`config.mk`:
```
export PLATFORM = ihp-sg13g2
export DESIGN_NAME = seg_scan_ctrl_flat
export DESIGN_NICKNAME = d
export VERILOG_FILES = /design/src/rtl/seg_pkg.sv /design/src/rtl/seg_scan_ctrl_if.sv /design/src/rtl/seg7_decode.sv /design/src/rtl/seg_scan_ctrl.sv /design/src/flat_wrapper.sv
export SDC_FILE = /design/constraint.sdc
export NUM_CORES = 1
export LEC_CHECK = 0
export BUFFER_PORTS_ARGS = -buffer_cell sg13g2_buf_1
export CAP_MARGIN = 25
export CORE_MARGIN = 30
export CORE_UTILIZATION = 51
export DETAILED_ROUTE_END_ITERATION = 8
export PLACE_DENSITY = 0.77
export SLEW_MARGIN = 30
export SYNTH_ARGS = -nofsm -noshare
export SYNTH_HDL_FRONTEND = slang
export SYNTH_HIERARCHICAL = 1
export SYNTH_SLANG_ARGS = --single-unit
export TNS_END_PERCENT = 50
```
`constraint.sdc`:
```
create_clock -name clk -period 1.5 [get_ports clk]
set_input_delay 0.225 -clock clk [delete_from_list [all_inputs] [get_ports clk]]
set_output_delay 0.225 -clock clk [all_outputs]
set_load 0.01 [all_outputs]
```
`src/rtl/seg_pkg.sv`:
```
// Shared types and constants for the seven-segment scan controller.
package seg_pkg;
  typedef enum logic [1:0] {IDLE, BLANK, SHOW} scan_state_t;

  localparam logic [6:0] SEG_BLANK = 7'h00;

  // Active-high {g,f,e,d,c,b,a} patterns, entry 0 is digit 0
  localparam logic [9:0][6:0] SEG_TABLE = {
    7'h6F, 7'h7F, 7'h07, 7'h7D, 7'h6D, 7'h66, 7'h4F, 7'h5B, 7'h06, 7'h3F
  };
endpackage

```
`src/rtl/seg_scan_ctrl_if.sv`:
```
// Digit-set update handshake between a requester and the scan controller.
interface seg_scan_ctrl_if #(parameter int NUM_DIGITS = 2);
  logic                    upd_valid;
  logic                    upd_ready;
  logic [4*NUM_DIGITS-1:0] upd_digits;

  modport master (output upd_valid, output upd_digits, input upd_ready);
  modport slave  (input upd_valid, input upd_digits, output upd_ready);
endinterface

```
`src/rtl/seg7_decode.sv`:
```
// BCD to seven-segment decoder; non-decimal nibbles render as blank.
module seg7_decode
  import seg_pkg::*;
(
  input  logic [3:0] bcd,
  output logic [6:0] seg
);
  always_comb seg = (bcd <= 4'd9) ? SEG_TABLE[bcd] : SEG_BLANK;
endmodule

```
`src/rtl/seg_scan_ctrl.sv`:
```
// Multiplexed seven-segment scanner with blanking and frame-aligned updates.
module seg_scan_ctrl
  import seg_pkg::*;
#(
  parameter int NUM_DIGITS  = 2,
  parameter int PRESCALE    = 4,
  parameter int DWELL_TICKS = 4,
  parameter int BLANK_TICKS = 1
) (
  input  logic                  clk,
  input  logic                  reset,
  input  logic                  enable,
  seg_scan_ctrl_if.slave        upd,
  output logic [6:0]            seg,
  output logic [NUM_DIGITS-1:0] sel,
  output logic                  frame_done
);
  localparam int PW   = $clog2(PRESCALE);
  localparam int TMAX = (DWELL_TICKS > BLANK_TICKS) ? DWELL_TICKS : BLANK_TICKS;
  localparam int TW   = $clog2(TMAX + 1);
  localparam int IW   = $clog2(NUM_DIGITS);

  scan_state_t                 state, state_nxt;
  logic [PW-1:0]               pcnt;
  logic [TW-1:0]               tcnt, tcnt_nxt;
  logic [IW-1:0]               idx, idx_nxt;
  logic                        tick, frame_end, boundary, xfer;
  logic [NUM_DIGITS-1:0][3:0]  pend, active;
  logic                        pend_full;
  logic [6:0]                  dec_seg, seg_nxt;
  logic [NUM_DIGITS-1:0]       sel_nxt;

  assign tick          = (state != IDLE) && (pcnt == PW'(PRESCALE - 1));
  assign upd.upd_ready = !pend_full;
  assign xfer          = upd.upd_valid && upd.upd_ready;
  // IDLE is always a safe point to swap the displayed value
  assign boundary      = frame_end || (state == IDLE);

  always_comb begin
    state_nxt = state;
    tcnt_nxt  = tcnt;
    idx_nxt   = idx;
    frame_end = 1'b0;
    if (!enable) begin
      state_nxt = IDLE;
      tcnt_nxt  = '0;
      idx_nxt   = '0;
    end else begin
      case (state)
        IDLE: begin
          state_nxt = BLANK;
          tcnt_nxt  = '0;
          idx_nxt   = '0;
        end
        BLANK: if (tick) begin
          if (tcnt == TW'(BLANK_TICKS - 1)) begin
            state_nxt = SHOW;
            tcnt_nxt  = '0;
          end else tcnt_nxt = tcnt + 1'b1;
        end
        SHOW: if (tick) begin
          if (tcnt == TW'(DWELL_TICKS - 1)) begin
            state_nxt = BLANK;
            tcnt_nxt  = '0;
            frame_end = (idx == IW'(NUM_DIGITS - 1));
            idx_nxt   = frame_end ? '0 : idx + 1'b1;
          end else tcnt_nxt = tcnt + 1'b1;
        end
        default: state_nxt = IDLE;
      endcase
    end
  end

  // Outputs are computed from next state so they register on the same edge
  seg7_decode u_dec (.bcd(active[idx_nxt]), .seg(dec_seg));
  assign seg_nxt = (state_nxt == SHOW) ? dec_seg : SEG_BLANK;
  assign sel_nxt = (state_nxt == SHOW) ? (NUM_DIGITS'(1) << idx_nxt) : '0;

  // Resetting into BLANK matches the enable=1 case; with enable=0 the
  // next edge drops to IDLE with identical (all-off) outputs.
  always_ff @(posedge clk or posedge reset) begin
    if (reset) begin
      state      <= BLANK;
      pcnt       <= '0;
      tcnt       <= '0;
      idx        <= '0;
      seg        <= SEG_BLANK;
      sel        <= '0;
      frame_done <= 1'b0;
    end else begin
      state      <= state_nxt;
      tcnt       <= tcnt_nxt;
      idx        <= idx_nxt;
      seg        <= seg_nxt;
      sel        <= sel_nxt;
      frame_done <= frame_end;
      if (!enable || state == IDLE || tick) pcnt <= '0;
      else                                  pcnt <= pcnt + 1'b1;
    end
  end

  // Pending is only written while empty, so apply and capture never collide
  always_ff @(posedge clk or posedge reset) begin
    if (reset) begin
      pend      <= '0;
      pend_full <= 1'b0;
      active    <= '1;
    end else if (boundary && pend_full) begin
      active    <= pend;
      pend_full <= 1'b0;
    end else if (xfer) begin
      pend      <= upd.upd_digits;
      pend_full <= 1'b1;
    end
  end
endmodule

```
`src/flat_wrapper.sv`:
```
// flat-port wrapper written by rule: the top's interface ports become plain ports
module seg_scan_ctrl_flat import seg_pkg::*;
#(
  parameter int NUM_DIGITS  = 2,
  parameter int PRESCALE    = 4,
  parameter int DWELL_TICKS = 4,
  parameter int BLANK_TICKS = 1
)
  (clk, reset, enable, seg, sel, frame_done, upd_upd_valid, upd_upd_digits, upd_upd_ready);
  seg_scan_ctrl_if #(.NUM_DIGITS(NUM_DIGITS)) upd_i ();
  input  logic clk;
  input  logic reset;
  input  logic enable;
  output logic [6:0] seg;
  output logic [NUM_DIGITS-1:0] sel;
  output logic frame_done;
  input wire logic [$bits(upd_i.upd_valid)-1:0] upd_upd_valid;
  input wire logic [$bits(upd_i.upd_digits)-1:0] upd_upd_digits;
  output wire logic [$bits(upd_i.upd_ready)-1:0] upd_upd_ready;
  assign upd_i.upd_valid = upd_upd_valid;
  assign upd_i.upd_digits = upd_upd_digits;
  assign upd_upd_ready = upd_i.upd_ready;
  seg_scan_ctrl #(.NUM_DIGITS(NUM_DIGITS), .PRESCALE(PRESCALE), .DWELL_TICKS(DWELL_TICKS), .BLANK_TICKS(BLANK_TICKS)) u_core (.clk(clk), .reset(reset), .enable(enable), .upd(upd_i), .seg(seg), .sel(sel), .frame_done(frame_done));
endmodule
```
Yosys cells after proc, flatten, opt, wreduce, memory -nomap -nowiden
Memories as Yosys holds them, arrays and structs flattened.
Cells that the tools add are included.
- add/sub/neg operators: 3
- magnitude comparators: 3
- equality and inequality tests: 8
- shift operators: 1
- muxes and demuxes: 30
- bitwise gates (word level): 1
- reduce and logical (&&, ||, !) cells: 14
- operators with widths (kind ; number):
    $mux W7 ; 3
    $mux W3 ; 5
    $mux W2 ; 7
    $mux W1 ; 10
    $pmux W3 S3 ; 1
    $mux W4 ; 2
    $eq A2 B2 Y1 const B ; 3
    $ne A3 B2 Y1 const B ; 2
    $pmux W2 S3 ; 1
    $lt A4 B5 Y1 const B ; 1
    $le A4 B4 Y1 const B ; 1
    $ne A4 B1 Y1 const B ; 1
    $reduce_bool A2 Y1 ; 2
    $add A3 B1 Y3 const B ; 1
    $eq A3 B2 Y1 const B ; 1
    $logic_and A1 B1 Y1 ; 3
    $logic_not A3 Y1 ; 1
    $logic_or A1 B1 Y1 ; 3
    $reduce_and A3 Y1 ; 1
    $add A2 B1 Y2 const B ; 1
    $eq A2 B1 Y1 const B ; 1
    $logic_not A1 Y1 ; 2
    $logic_not A2 Y1 ; 1
    $lt A1 B2 Y1 const B ; 1
    other kinds (5) ; 5
- register bits: 35
- ROM bits: 112
- bits of input ports: 12
- output and inout bits: 11
- logic and storage cells: 73
- memories kept: 1
- memories (memory ; depth ; bits a word ; rd ports ; clocked after memory_dff ; wr ports ; line ; text):
    (name not given) ; 16 ; 7 ; 1 ; 0 ; 0 ; seg7_decode.sv:8 ; always_comb seg = (bcd <= 4'd9) ? SEG_TABLE[bcd] : SEG_BLANK;

Logic depth before layout (Yosys ltp)
Gate-level depths: netlist (run 1).
- depth after elaboration: 12
- gate-level depth with buffers: 11

Cells and area by module
The synthesis (run 1) kept the hierarchy.
- modules (own cells, without submodules) (module ; instances ; cells each ; area an instance (µm²) ; seq. area each (µm²)):
    seg_scan_ctrl ; 1 ; 159 ; 2848.6 ; 1714.6
    seg7_decode ; 1 ; 25 ; 232.2 ; 0.0

Worst setup path before layout (run 1)
OpenSTA, ideal clock, no wires.
- path kind: register to register
- from: register u_core.pcnt[0]
- to: register u_core.seg[3]
- arrival: 1.367 ns
- required time: 1.368 ns
- path slack: 0.002 ns
- cell stages (with the launch flop): 12
- cells stage by stage: dfrbpq_1 > nand4_1 > buf_4 > nor3_1 > mux2_2 > mux2_1 > buf_8 > nor2_1 > a22oi_1 > and3_1 > inv_1 > nor3_1
- longest elaborated chain between the ends: 11
- elaborated cells between the ends (all ways): 17
- classes of those cells: order compare: 1; eq/ne: 2; mux: 12; reduce/logical: 1; memory: 1
- ends and longest elaborated chain (item ; line ; text):
    from (decl) ; seg_scan_ctrl.sv:24 ; logic [PW-1:0] pcnt;
    from (signal assigned) ; seg_scan_ctrl.sv:98 ; else pcnt <= pcnt + 1'b1;
    $eq A2 B2 Y1 * ; seg_scan_ctrl.sv:33 ; assign tick = (state != IDLE) && (pcnt == PW'(PRESCALE - 1));
    $logic_and A1 B1 Y1 * ; seg_scan_ctrl.sv:33 ;
    $mux W1 * ; seg_scan_ctrl.sv:61 ; SHOW: if (tick) begin
    $pmux W1 S2 * ; seg_scan_ctrl.sv:49 ; case (state)
    $mux W1 * ; seg_scan_ctrl.sv:44 ; if (!enable) begin
    $mux W4 (implied by the code) * (2 in a row) ; seg_scan_ctrl.sv:75 ; seg7_decode u_dec (.bcd(active[idx_nxt]), .seg(dec_seg));
    $mem_v2 Z16 W7 ; - ;
    $mux W7 (implied by the code) ; seg7_decode.sv:8 ;
    $mux W7 * ; seg7_decode.sv:8 ;
    named net u_core.dec_seg[3] ; seg_scan_ctrl.sv:30 ; logic [6:0] dec_seg, seg_nxt;
    $mux W7 * ; seg_scan_ctrl.sv:76 ; assign seg_nxt = (state_nxt == SHOW) ? dec_seg : SEG_BLANK;
    named net u_core.seg_nxt[3] ; seg_scan_ctrl.sv:30 ;
    to (signal assigned) ; seg_scan_ctrl.sv:94 ; seg <= seg_nxt;
    to (decl) ; seg_scan_ctrl.sv:14 ; output logic [6:0] seg,
The timed path passes the listed nets; every way through them passes the cells marked *. The select of a mux whose other input is x is not followed.
A chain may end at the register's enable or synchronous reset.

Worst setup path in the final report (run 1)
- from: register u_core.tcnt[0]
- to: register u_core.seg[2]
- longest elaborated chain between the ends: 11
- elaborated cells between the ends (all ways): 20
- classes of those cells: order compare: 1; eq/ne: 2; mux: 15; reduce/logical: 1; memory: 1
- ends and longest elaborated chain (item ; line ; text):
    from (decl) ; seg_scan_ctrl.sv:25 ; logic [TW-1:0] tcnt, tcnt_nxt;
    from (signal assigned) ; seg_scan_ctrl.sv:92 ; tcnt <= tcnt_nxt;
    $eq A3 B2 Y1 * ; seg_scan_ctrl.sv:62 ; if (tcnt == TW'(DWELL_TICKS - 1)) begin
    $mux W1 * ; seg_scan_ctrl.sv:62 ;
    $mux W1 * ; seg_scan_ctrl.sv:61 ;
    $pmux W1 S2 * ; seg_scan_ctrl.sv:49 ;
    $mux W1 * ; seg_scan_ctrl.sv:44 ;
    $mux W4 (implied by the code) * (2 in a row) ; seg_scan_ctrl.sv:75 ;
    $mem_v2 Z16 W7 ; - ;
    $mux W7 (implied by the code) ; seg7_decode.sv:8 ;
    $mux W7 * ; seg7_decode.sv:8 ;
    named net u_core.dec_seg[2] ; seg_scan_ctrl.sv:30 ;
    $mux W7 * ; seg_scan_ctrl.sv:76 ;
    named net u_core.seg_nxt[2] ; seg_scan_ctrl.sv:30 ;
Marks and branches as above.

==> results of run 1 <==
cell usage after synthesis (all sizes together) (2+ instances only):
cell,instances
nor4,2
a21oi,7
a22oi,3
nand2b,3
buf,9
or2,4
nand3,5
dfrbpq,35
inv,32
mux2,14
o21ai,17
nor3,11
nor2b,3
and2,5
nand2,15
nor2,13
layout make-up:
class	count	area (um2)
repair buffers	49	390.1
fillers	311	2234
flip-flops and latches	35	1715
clock inverters	5	27.22
inverters	32	181.4
multi-input cells	108	1165
clock buffers	9	130.6
cell families (layout without fill, tap and decap cells):
group | after synthesis | in the layout | synth area share [%]
XOR/XNOR | 2 | 2 | 0.9423
AND/OR/NAND/NOR | 64 | 64 | 17.67
flip-flops | 35 | 35 | 55.66
buffers and inverters | 41 | 95 | 8.834
AO/OA/AOI/OAI | 28 | 28 | 8.595
multiplexers | 14 | 14 | 8.304
timing repair:
item | CTS | global route
setup buffers | 0 | 3
setup endpoints to repair | 1 | 7
pin swaps | 0 | 12
gates resized for setup | 1 | 20
endpoints found under the hold margin | 0 | 0
registers in the layout (all words and copies together) (netlist names):
| name | count |
|---|---|
| u_core/active | 8 |
| u_core/pend | 8 |
| u_core/seg | 7 |
| u_core/tcnt | 3 |
| u_core/pcnt | 2 |
| u_core/sel | 2 |
| u_core/state | 2 |
| u_core/frame_done | 1 |
| u_core/idx | 1 |
| u_core/pend_full | 1 |
worst min-delay path, stage by stage:
cell and delay (ps):
sg13g2_buf_1 50, sg13g2_nand2_1 30, sg13g2_o21ai_1 30
metrics by stage:
stage	cell area, um2	utilization (%)	setup slack [ps]	hold WS (ps)	instances
after global routing	3609	61.77	-84.74	147.2	238
after floorplan	3081	-	1.619	267.0	184
after detailed placement	3326	56.93	-0.1856	295.0	222
after global placement	3326	56.93	55.85	291.7	222
final	3609	61.77	6.509	156.6	238
after CTS	3485	59.66	2.908	149.2	236
how the worst max path moves through the flow:
| stage | endpoint | slack (ps) | from | cells after the start |
|---|---|---|---|---|
| after global routing | u_core/seg[2] | -80 | u_core/tcnt[0] | 9 |
| after global placement | u_core/seg[6] | 60 | u_core/pcnt[0] | 9 |
| after floorplan | u_core/seg[3] | 2 | u_core/pcnt[0] | 11 |
| after CTS | u_core/seg[4] | 3 | u_core/pcnt[1] | 9 |
| final | u_core/seg[2] | 7 | u_core/tcnt[0] | 9 |
| after detailed placement | u_core/seg[5] | -0.2 | u_core/pcnt[1] | 8 |
where the power goes:
| group | internal, mW | switching (mW) |
|---|---|---|
| sequential | 1.45 | 0.0388 |
| clock | 0.229 | 0.206 |
| combinational | 0.255 | 0.269 |
| total | 1.93 | 0.513 |
routing by layer:
metal	global-route usage (%)	part of all wire (%)	vias up
Metal2	7.978	53	523
Metal5	0	0	-
Metal1	-	-	725
Metal3	5.784	46	14
Metal4	0	1.1	0
==> metrics.txt, run 1 <==
setup TNS 0 ps; last weighted congestion value of the routability-driven placer 0.4999; Worst slew margin 91.44%; Post-DRT Antenna Nets 0; share of final-layout standard cells stronger than drive strength 1 13.03%; Setup Crit Path Kind flip-flop to flip-flop; type of origin of the critical path flip-flop; initial standard-cell utilization of the core 52.73%; master cell of the clock root buffer sg13g2_buf_4; remaining global-route overflow 0; count of nets after finishing 247; CTS sink count 35; status complete, no violations; reg-to-reg setup timing slack 7 ps; Clk Latency, worst-skew pair 220 ps; category of cells accounting for the largest share of critical-path delay simple AND/OR/NAND/NOR gates; proportion of netlist area held by the largest area contributor 55.66%; number of maximum-capacitance constraint violations 0; diode count 0; worst reg2reg startpoint u_core/tcnt[0]; HP Start upd_upd_digits[7]; Post-Syn Nets 196; DRT iter0 DRCs 62; number of well-tap cells placed 0; mean number of vias per cell 5.303; length of the first detailed-routing pass in iterations 4; final number of max-transition violations 0; critical path arrival 1580 ps; number of input and output port buffers inserted 22; leakage component of the power 157.2 nW; Overall Global Routing Usage 3.382%; post-detail-place hpwl 3599 um; maximum number of pins on one net before global-route repair 9; buffer levels on the longest clock path 2; total number of H-tree levels 3; number of buffers added to fix hold violations after cts 0; area of the placeable core 5842 um2; largest clock skew in the final design 5.561 ps; kind of end point of the critical path flip-flop; CTS tree done; Power, Total 2.446 mW; final wirelength 4713 um; timing-limited maximum frequency 0.6696 GHz; crit path max-delay cell type sg13g2_mux2_2; layout overhead on the synthesized area 17.14%; Synth Area per Inst 16.74 um2; Worst-Margin Slew 214.6 ps; reg2reg path depth 9; overall die area 18,970 um2; Hold Path Cell Cnt 3; CTS clk-pin slew, worst paths 40 ps; kind of path behind the tightest hold check input port to flip-flop; library cell occupying the most area in the post-synthesis netlist sg13g2_dfrbpq_1; main flop type after synthesis sg13g2_dfrbpq_1; Routed wire per std cell 19.80 um; max-fanout violation count 0; number of buffers created by CTS 9; I/O Pins 23; Hold Fails Final Rpt 0; Required @ worst endpoint 1590 ps; commonest cells after routing, fill and taps aside sg13g2_buf_1, sg13g2_dfrbpq_1, sg13g2_inv_1; most common cell after layout, fill and taps aside sg13g2_buf_1; global-route wire length before repair 7344 um; number of distinct library cells after synthesis 27; endpoint with the worst hold slack u_core/pend[7]; total setup violations reported at the end of the flow 0; total Metal4 wirelength after detailed routing 51 um; floorplan die height 137.7 um; via count of the first global-routing pass 1,252; count of state elements after synthesis 35; horizontal die dimension 137.7 um; buffers and inverters on the worst path 2; time the final worst path needs with I/O delays and setup 1493 ps; antenna violations before repair 0; wire length on Metal2 2492 um; CP Cell Sequence nand4_1 -> nor3_2 -> mux2_2 -> mux2_2 -> buf_2 -> or2_2 -> o21ai_1 -> inv_1 -> nor3_2; Pwr per Cell Area 677.9 nW/um2; largest fanout of any net on the critical path 7; unrepaired setup endpoints after global routing true; total length of routed Metal3 wires 2168 um; slowest stage delay, CP 250 ps; routed vias 1,262; post-route fraction of the period consumed by the critical path 99.57%; netlist area before placement 3081 um2; number of rows created at floorplan 20; worst reg2reg path endpoint u_core/seg[2]; Warnings, synthesis 5; part of the Yosys area used for sequential elements 55.66%; number of remaining DRC errors 0; most area-consuming cells after synthesis sg13g2_dfrbpq_1, sg13g2_mux2_1, sg13g2_inv_1, sg13g2_o21ai_1, sg13g2_nand2_1; cells after synthesis 184; Max rail drop VDD 5286 uV
Note: power is estimated with default switching activity, not from simulation.
==> run 2, diff against run 1 <==
--- a/config.mk
+++ b/config.mk
@@ -10,6 +10,7 @@
 export CORE_MARGIN = 30
 export CORE_UTILIZATION = 51
 export DETAILED_ROUTE_END_ITERATION = 8
+export MAX_ROUTING_LAYER = Metal4
 export PLACE_DENSITY = 0.77
 export SLEW_MARGIN = 30
 export SYNTH_ARGS = -nofsm -noshare
==> metrics.txt, run 2 (synthesized netlist as in run 1, its figures left out) <==
status complete, but fails checks; violated checks setup timing; endpoint with the worst hold slack u_core/pend[4]; number of well-tap cells placed 0 (unchanged); post-route fraction of the period consumed by the critical path 100.4% (+0.79 points); total setup violations reported at the end of the flow 1 (+1); antenna violations before repair 0 (unchanged); largest fanout of any net on the critical path 7 (unchanged); Max rail drop VDD 5285 uV (about the same); kind of end point of the critical path flip-flop; routed vias 1,272 (+0.79%); area of the placeable core 5842 um2 (unchanged); number of rows created at floorplan 20 (unchanged); smallest hold slack 157.4 ps (+0.8260 ps); length of the first detailed-routing pass in iterations 4 (unchanged); HP Start upd_upd_digits[4]; last weighted congestion value of the routability-driven placer 0.6194 (+24%); number of remaining DRC errors 0 (unchanged); final number of max-transition violations 0 (unchanged); reg-to-reg setup timing slack -5 ps (about the same); Clock power frac 17.8% (about the same); via count of the first global-routing pass 1,265 (+1.0%); leakage component of the power 157.2 nW (unchanged); time the final worst path needs with I/O delays and setup 1505 ps (+11.81 ps); number of buffers created by CTS 9 (unchanged); DRT iter0 DRCs 68 (+9.7%); CP Cell Sequence nand4_1 -> nor3_2 -> mux2_2 -> mux2_2 -> buf_2 -> or2_2 -> o21ai_1 -> inv_1 -> nor3_2; layout overhead on the synthesized area 17.14% (unchanged); largest clock skew in the final design 5.517 ps (-0.04379 ps); horizontal die dimension 137.7 um (unchanged); kind of path behind the tightest hold check input port to flip-flop; reg2reg path depth 9 (unchanged); floorplan die height 137.7 um (unchanged); worst reg2reg startpoint u_core/tcnt[0]; slowest stage delay, CP 250 ps (about the same); CTS clk-pin slew, worst paths 40 ps (about the same); remaining global-route overflow 0 (unchanged); number of buffers added to fix hold violations after cts 0 (unchanged); Setup Crit Path Kind flip-flop to flip-flop; Overall Global Routing Usage 4.693% (+1.3 points); Hold Fails Final Rpt 0 (unchanged); maximum number of pins on one net before global-route repair 9 (unchanged); commonest cells after routing, fill and taps aside sg13g2_buf_1, sg13g2_dfrbpq_1, sg13g2_inv_1; register share of total power 60.7% (about the same); cell area after layout 3609 um2 (unchanged); diode count 0 (unchanged); crit path max-delay cell type sg13g2_mux2_2; Required @ worst endpoint 1590 ps (about the same); critical path arrival 1590 ps (about the same); Routed wire per std cell 19.82 um (about the same); master cell of the clock root buffer sg13g2_buf_4; global-route wire length before repair 7351 um (about the same); Post-DRT Antenna Nets 0 (unchanged); most common cell after layout, fill and taps aside sg13g2_buf_1; least setup slack across all paths after layout -5.305 ps (-11.81 ps); placed cell area 3326 um2 (unchanged); Pwr per Cell Area 678.7 nW/um2 (+0.13%); timing-limited maximum frequency 0.6643 GHz (-0.78%); overall die area 18,970 um2 (unchanged); worst reg2reg path endpoint u_core/seg[2]; category of cells accounting for the largest share of critical-path delay simple AND/OR/NAND/NOR gates; initial standard-cell utilization of the core 52.73% (unchanged); Hold Path Cell Cnt 3 (unchanged); Worst slew margin 91.62% (+0.17 points); total number of H-tree levels 3 (unchanged); buffer levels on the longest clock path 2 (unchanged); max-fanout violation count 0 (unchanged); I/O Pins 23 (unchanged); buffers and inverters on the worst path 2 (unchanged); unrepaired setup endpoints after global routing true; number of maximum-capacitance constraint violations 0 (unchanged); CTS sink count 35 (unchanged); CTS tree done; share of total power consumed by net switching 21.08% (+0.10 points); setup TNS -5.305 ps (-5.305 ps); largest registers u_core/active x8, u_core/pend x8, u_core/seg x7; type of origin of the critical path flip-flop; portion of total power attributed to combinational logic 21.4% (about the same); net switching power of the design 0.5163 mW (+0.61%); mean number of vias per cell 5.345 (+0.79%); Clk Latency, worst-skew pair 220 ps (about the same); share of final-layout standard cells stronger than drive strength 1 13.03% (unchanged); final wirelength 4717 um (about the same); number of input and output port buffers inserted 22 (unchanged); Worst-Margin Slew 210.2 ps (-4.308 ps); internal portion of total power 1.933 mW (about the same); post-detail-place hpwl 3599 um (unchanged); count of nets after finishing 247 (unchanged)
## run 2: cell counts in the layout (fill, tap and decap cells not counted)
Identical to the previous run, type by type.
## run 2: power by group through the flow
stage	combinational [mW]	clock [mW]	sequential, mW
after global routing	0.585	0.479	1.50
after floorplan	0.362	0	1.49
after detailed placement	0.422	0	1.50
after CTS	0.426	0.447	1.49
after global placement	0.414	0	1.50
final	0.525	0.437	1.49
## run 2: per-layer routing
layer   vias up  GRT usage (%)  routed length, um
Metal4        0              0                 73
Metal1      724              -                  -
Metal5        -              -                  0
Metal2      530          7.978               2452
Metal3       18          5.784               2191
## run 2: final cells by class
cell class | count | area (um2)
clock buffer | 9 | 130.6
clock inverter | 5 | 27.22
fill | 311 | 2234
inverter | 32 | 181.4
multi-input combinational | 108 | 1165
sequential | 35 | 1715
timing repair buffer | 49 | 390.1
## run 2: worst register-to-register path, delay by kind of cell, from the launching register on
family          cells  stage delay, ps
compound gates      1              60
flops               1             190
buf+inv             2             160
mux                 2             450
simple gates        4             530
## run 2: through the flow
step                power [mW]  utilization, %  setup WS (ps)  instances
finish                   2.449           61.77         -5.305        238
global route             2.564           61.77         -83.70        238
floorplan                1.853               -          1.619        184
CTS                      2.363           59.66          2.908        236
detailed placement       1.926           56.93        -0.1856        222
global placement         1.915           56.93          55.85        222
## run 2: timing repair
item                                    in CTS  in global routing
resized for setup                            1                 20
pin swaps                                    0                 12
setup buffers                                0                  3
hold endpoints to repair                     0                  0
endpoints found under the setup margin       1                  7
## run 2: worst max-delay path by stage
stage | start | to | slack [ps] | cells past startpoint
2_1_floorplan | u_core/pcnt[0] | u_core/seg[3] | 2 | 11
3_3_place_gp | u_core/pcnt[0] | u_core/seg[6] | 60 | 9
3_5_place_dp | u_core/pcnt[1] | u_core/seg[5] | -0.2 | 8
4_1_cts | u_core/pcnt[1] | u_core/seg[4] | 3 | 9
5_1_grt | u_core/tcnt[0] | u_core/seg[2] | -80 | 9
6_report | u_core/tcnt[0] | u_core/seg[2] | -5 | 9
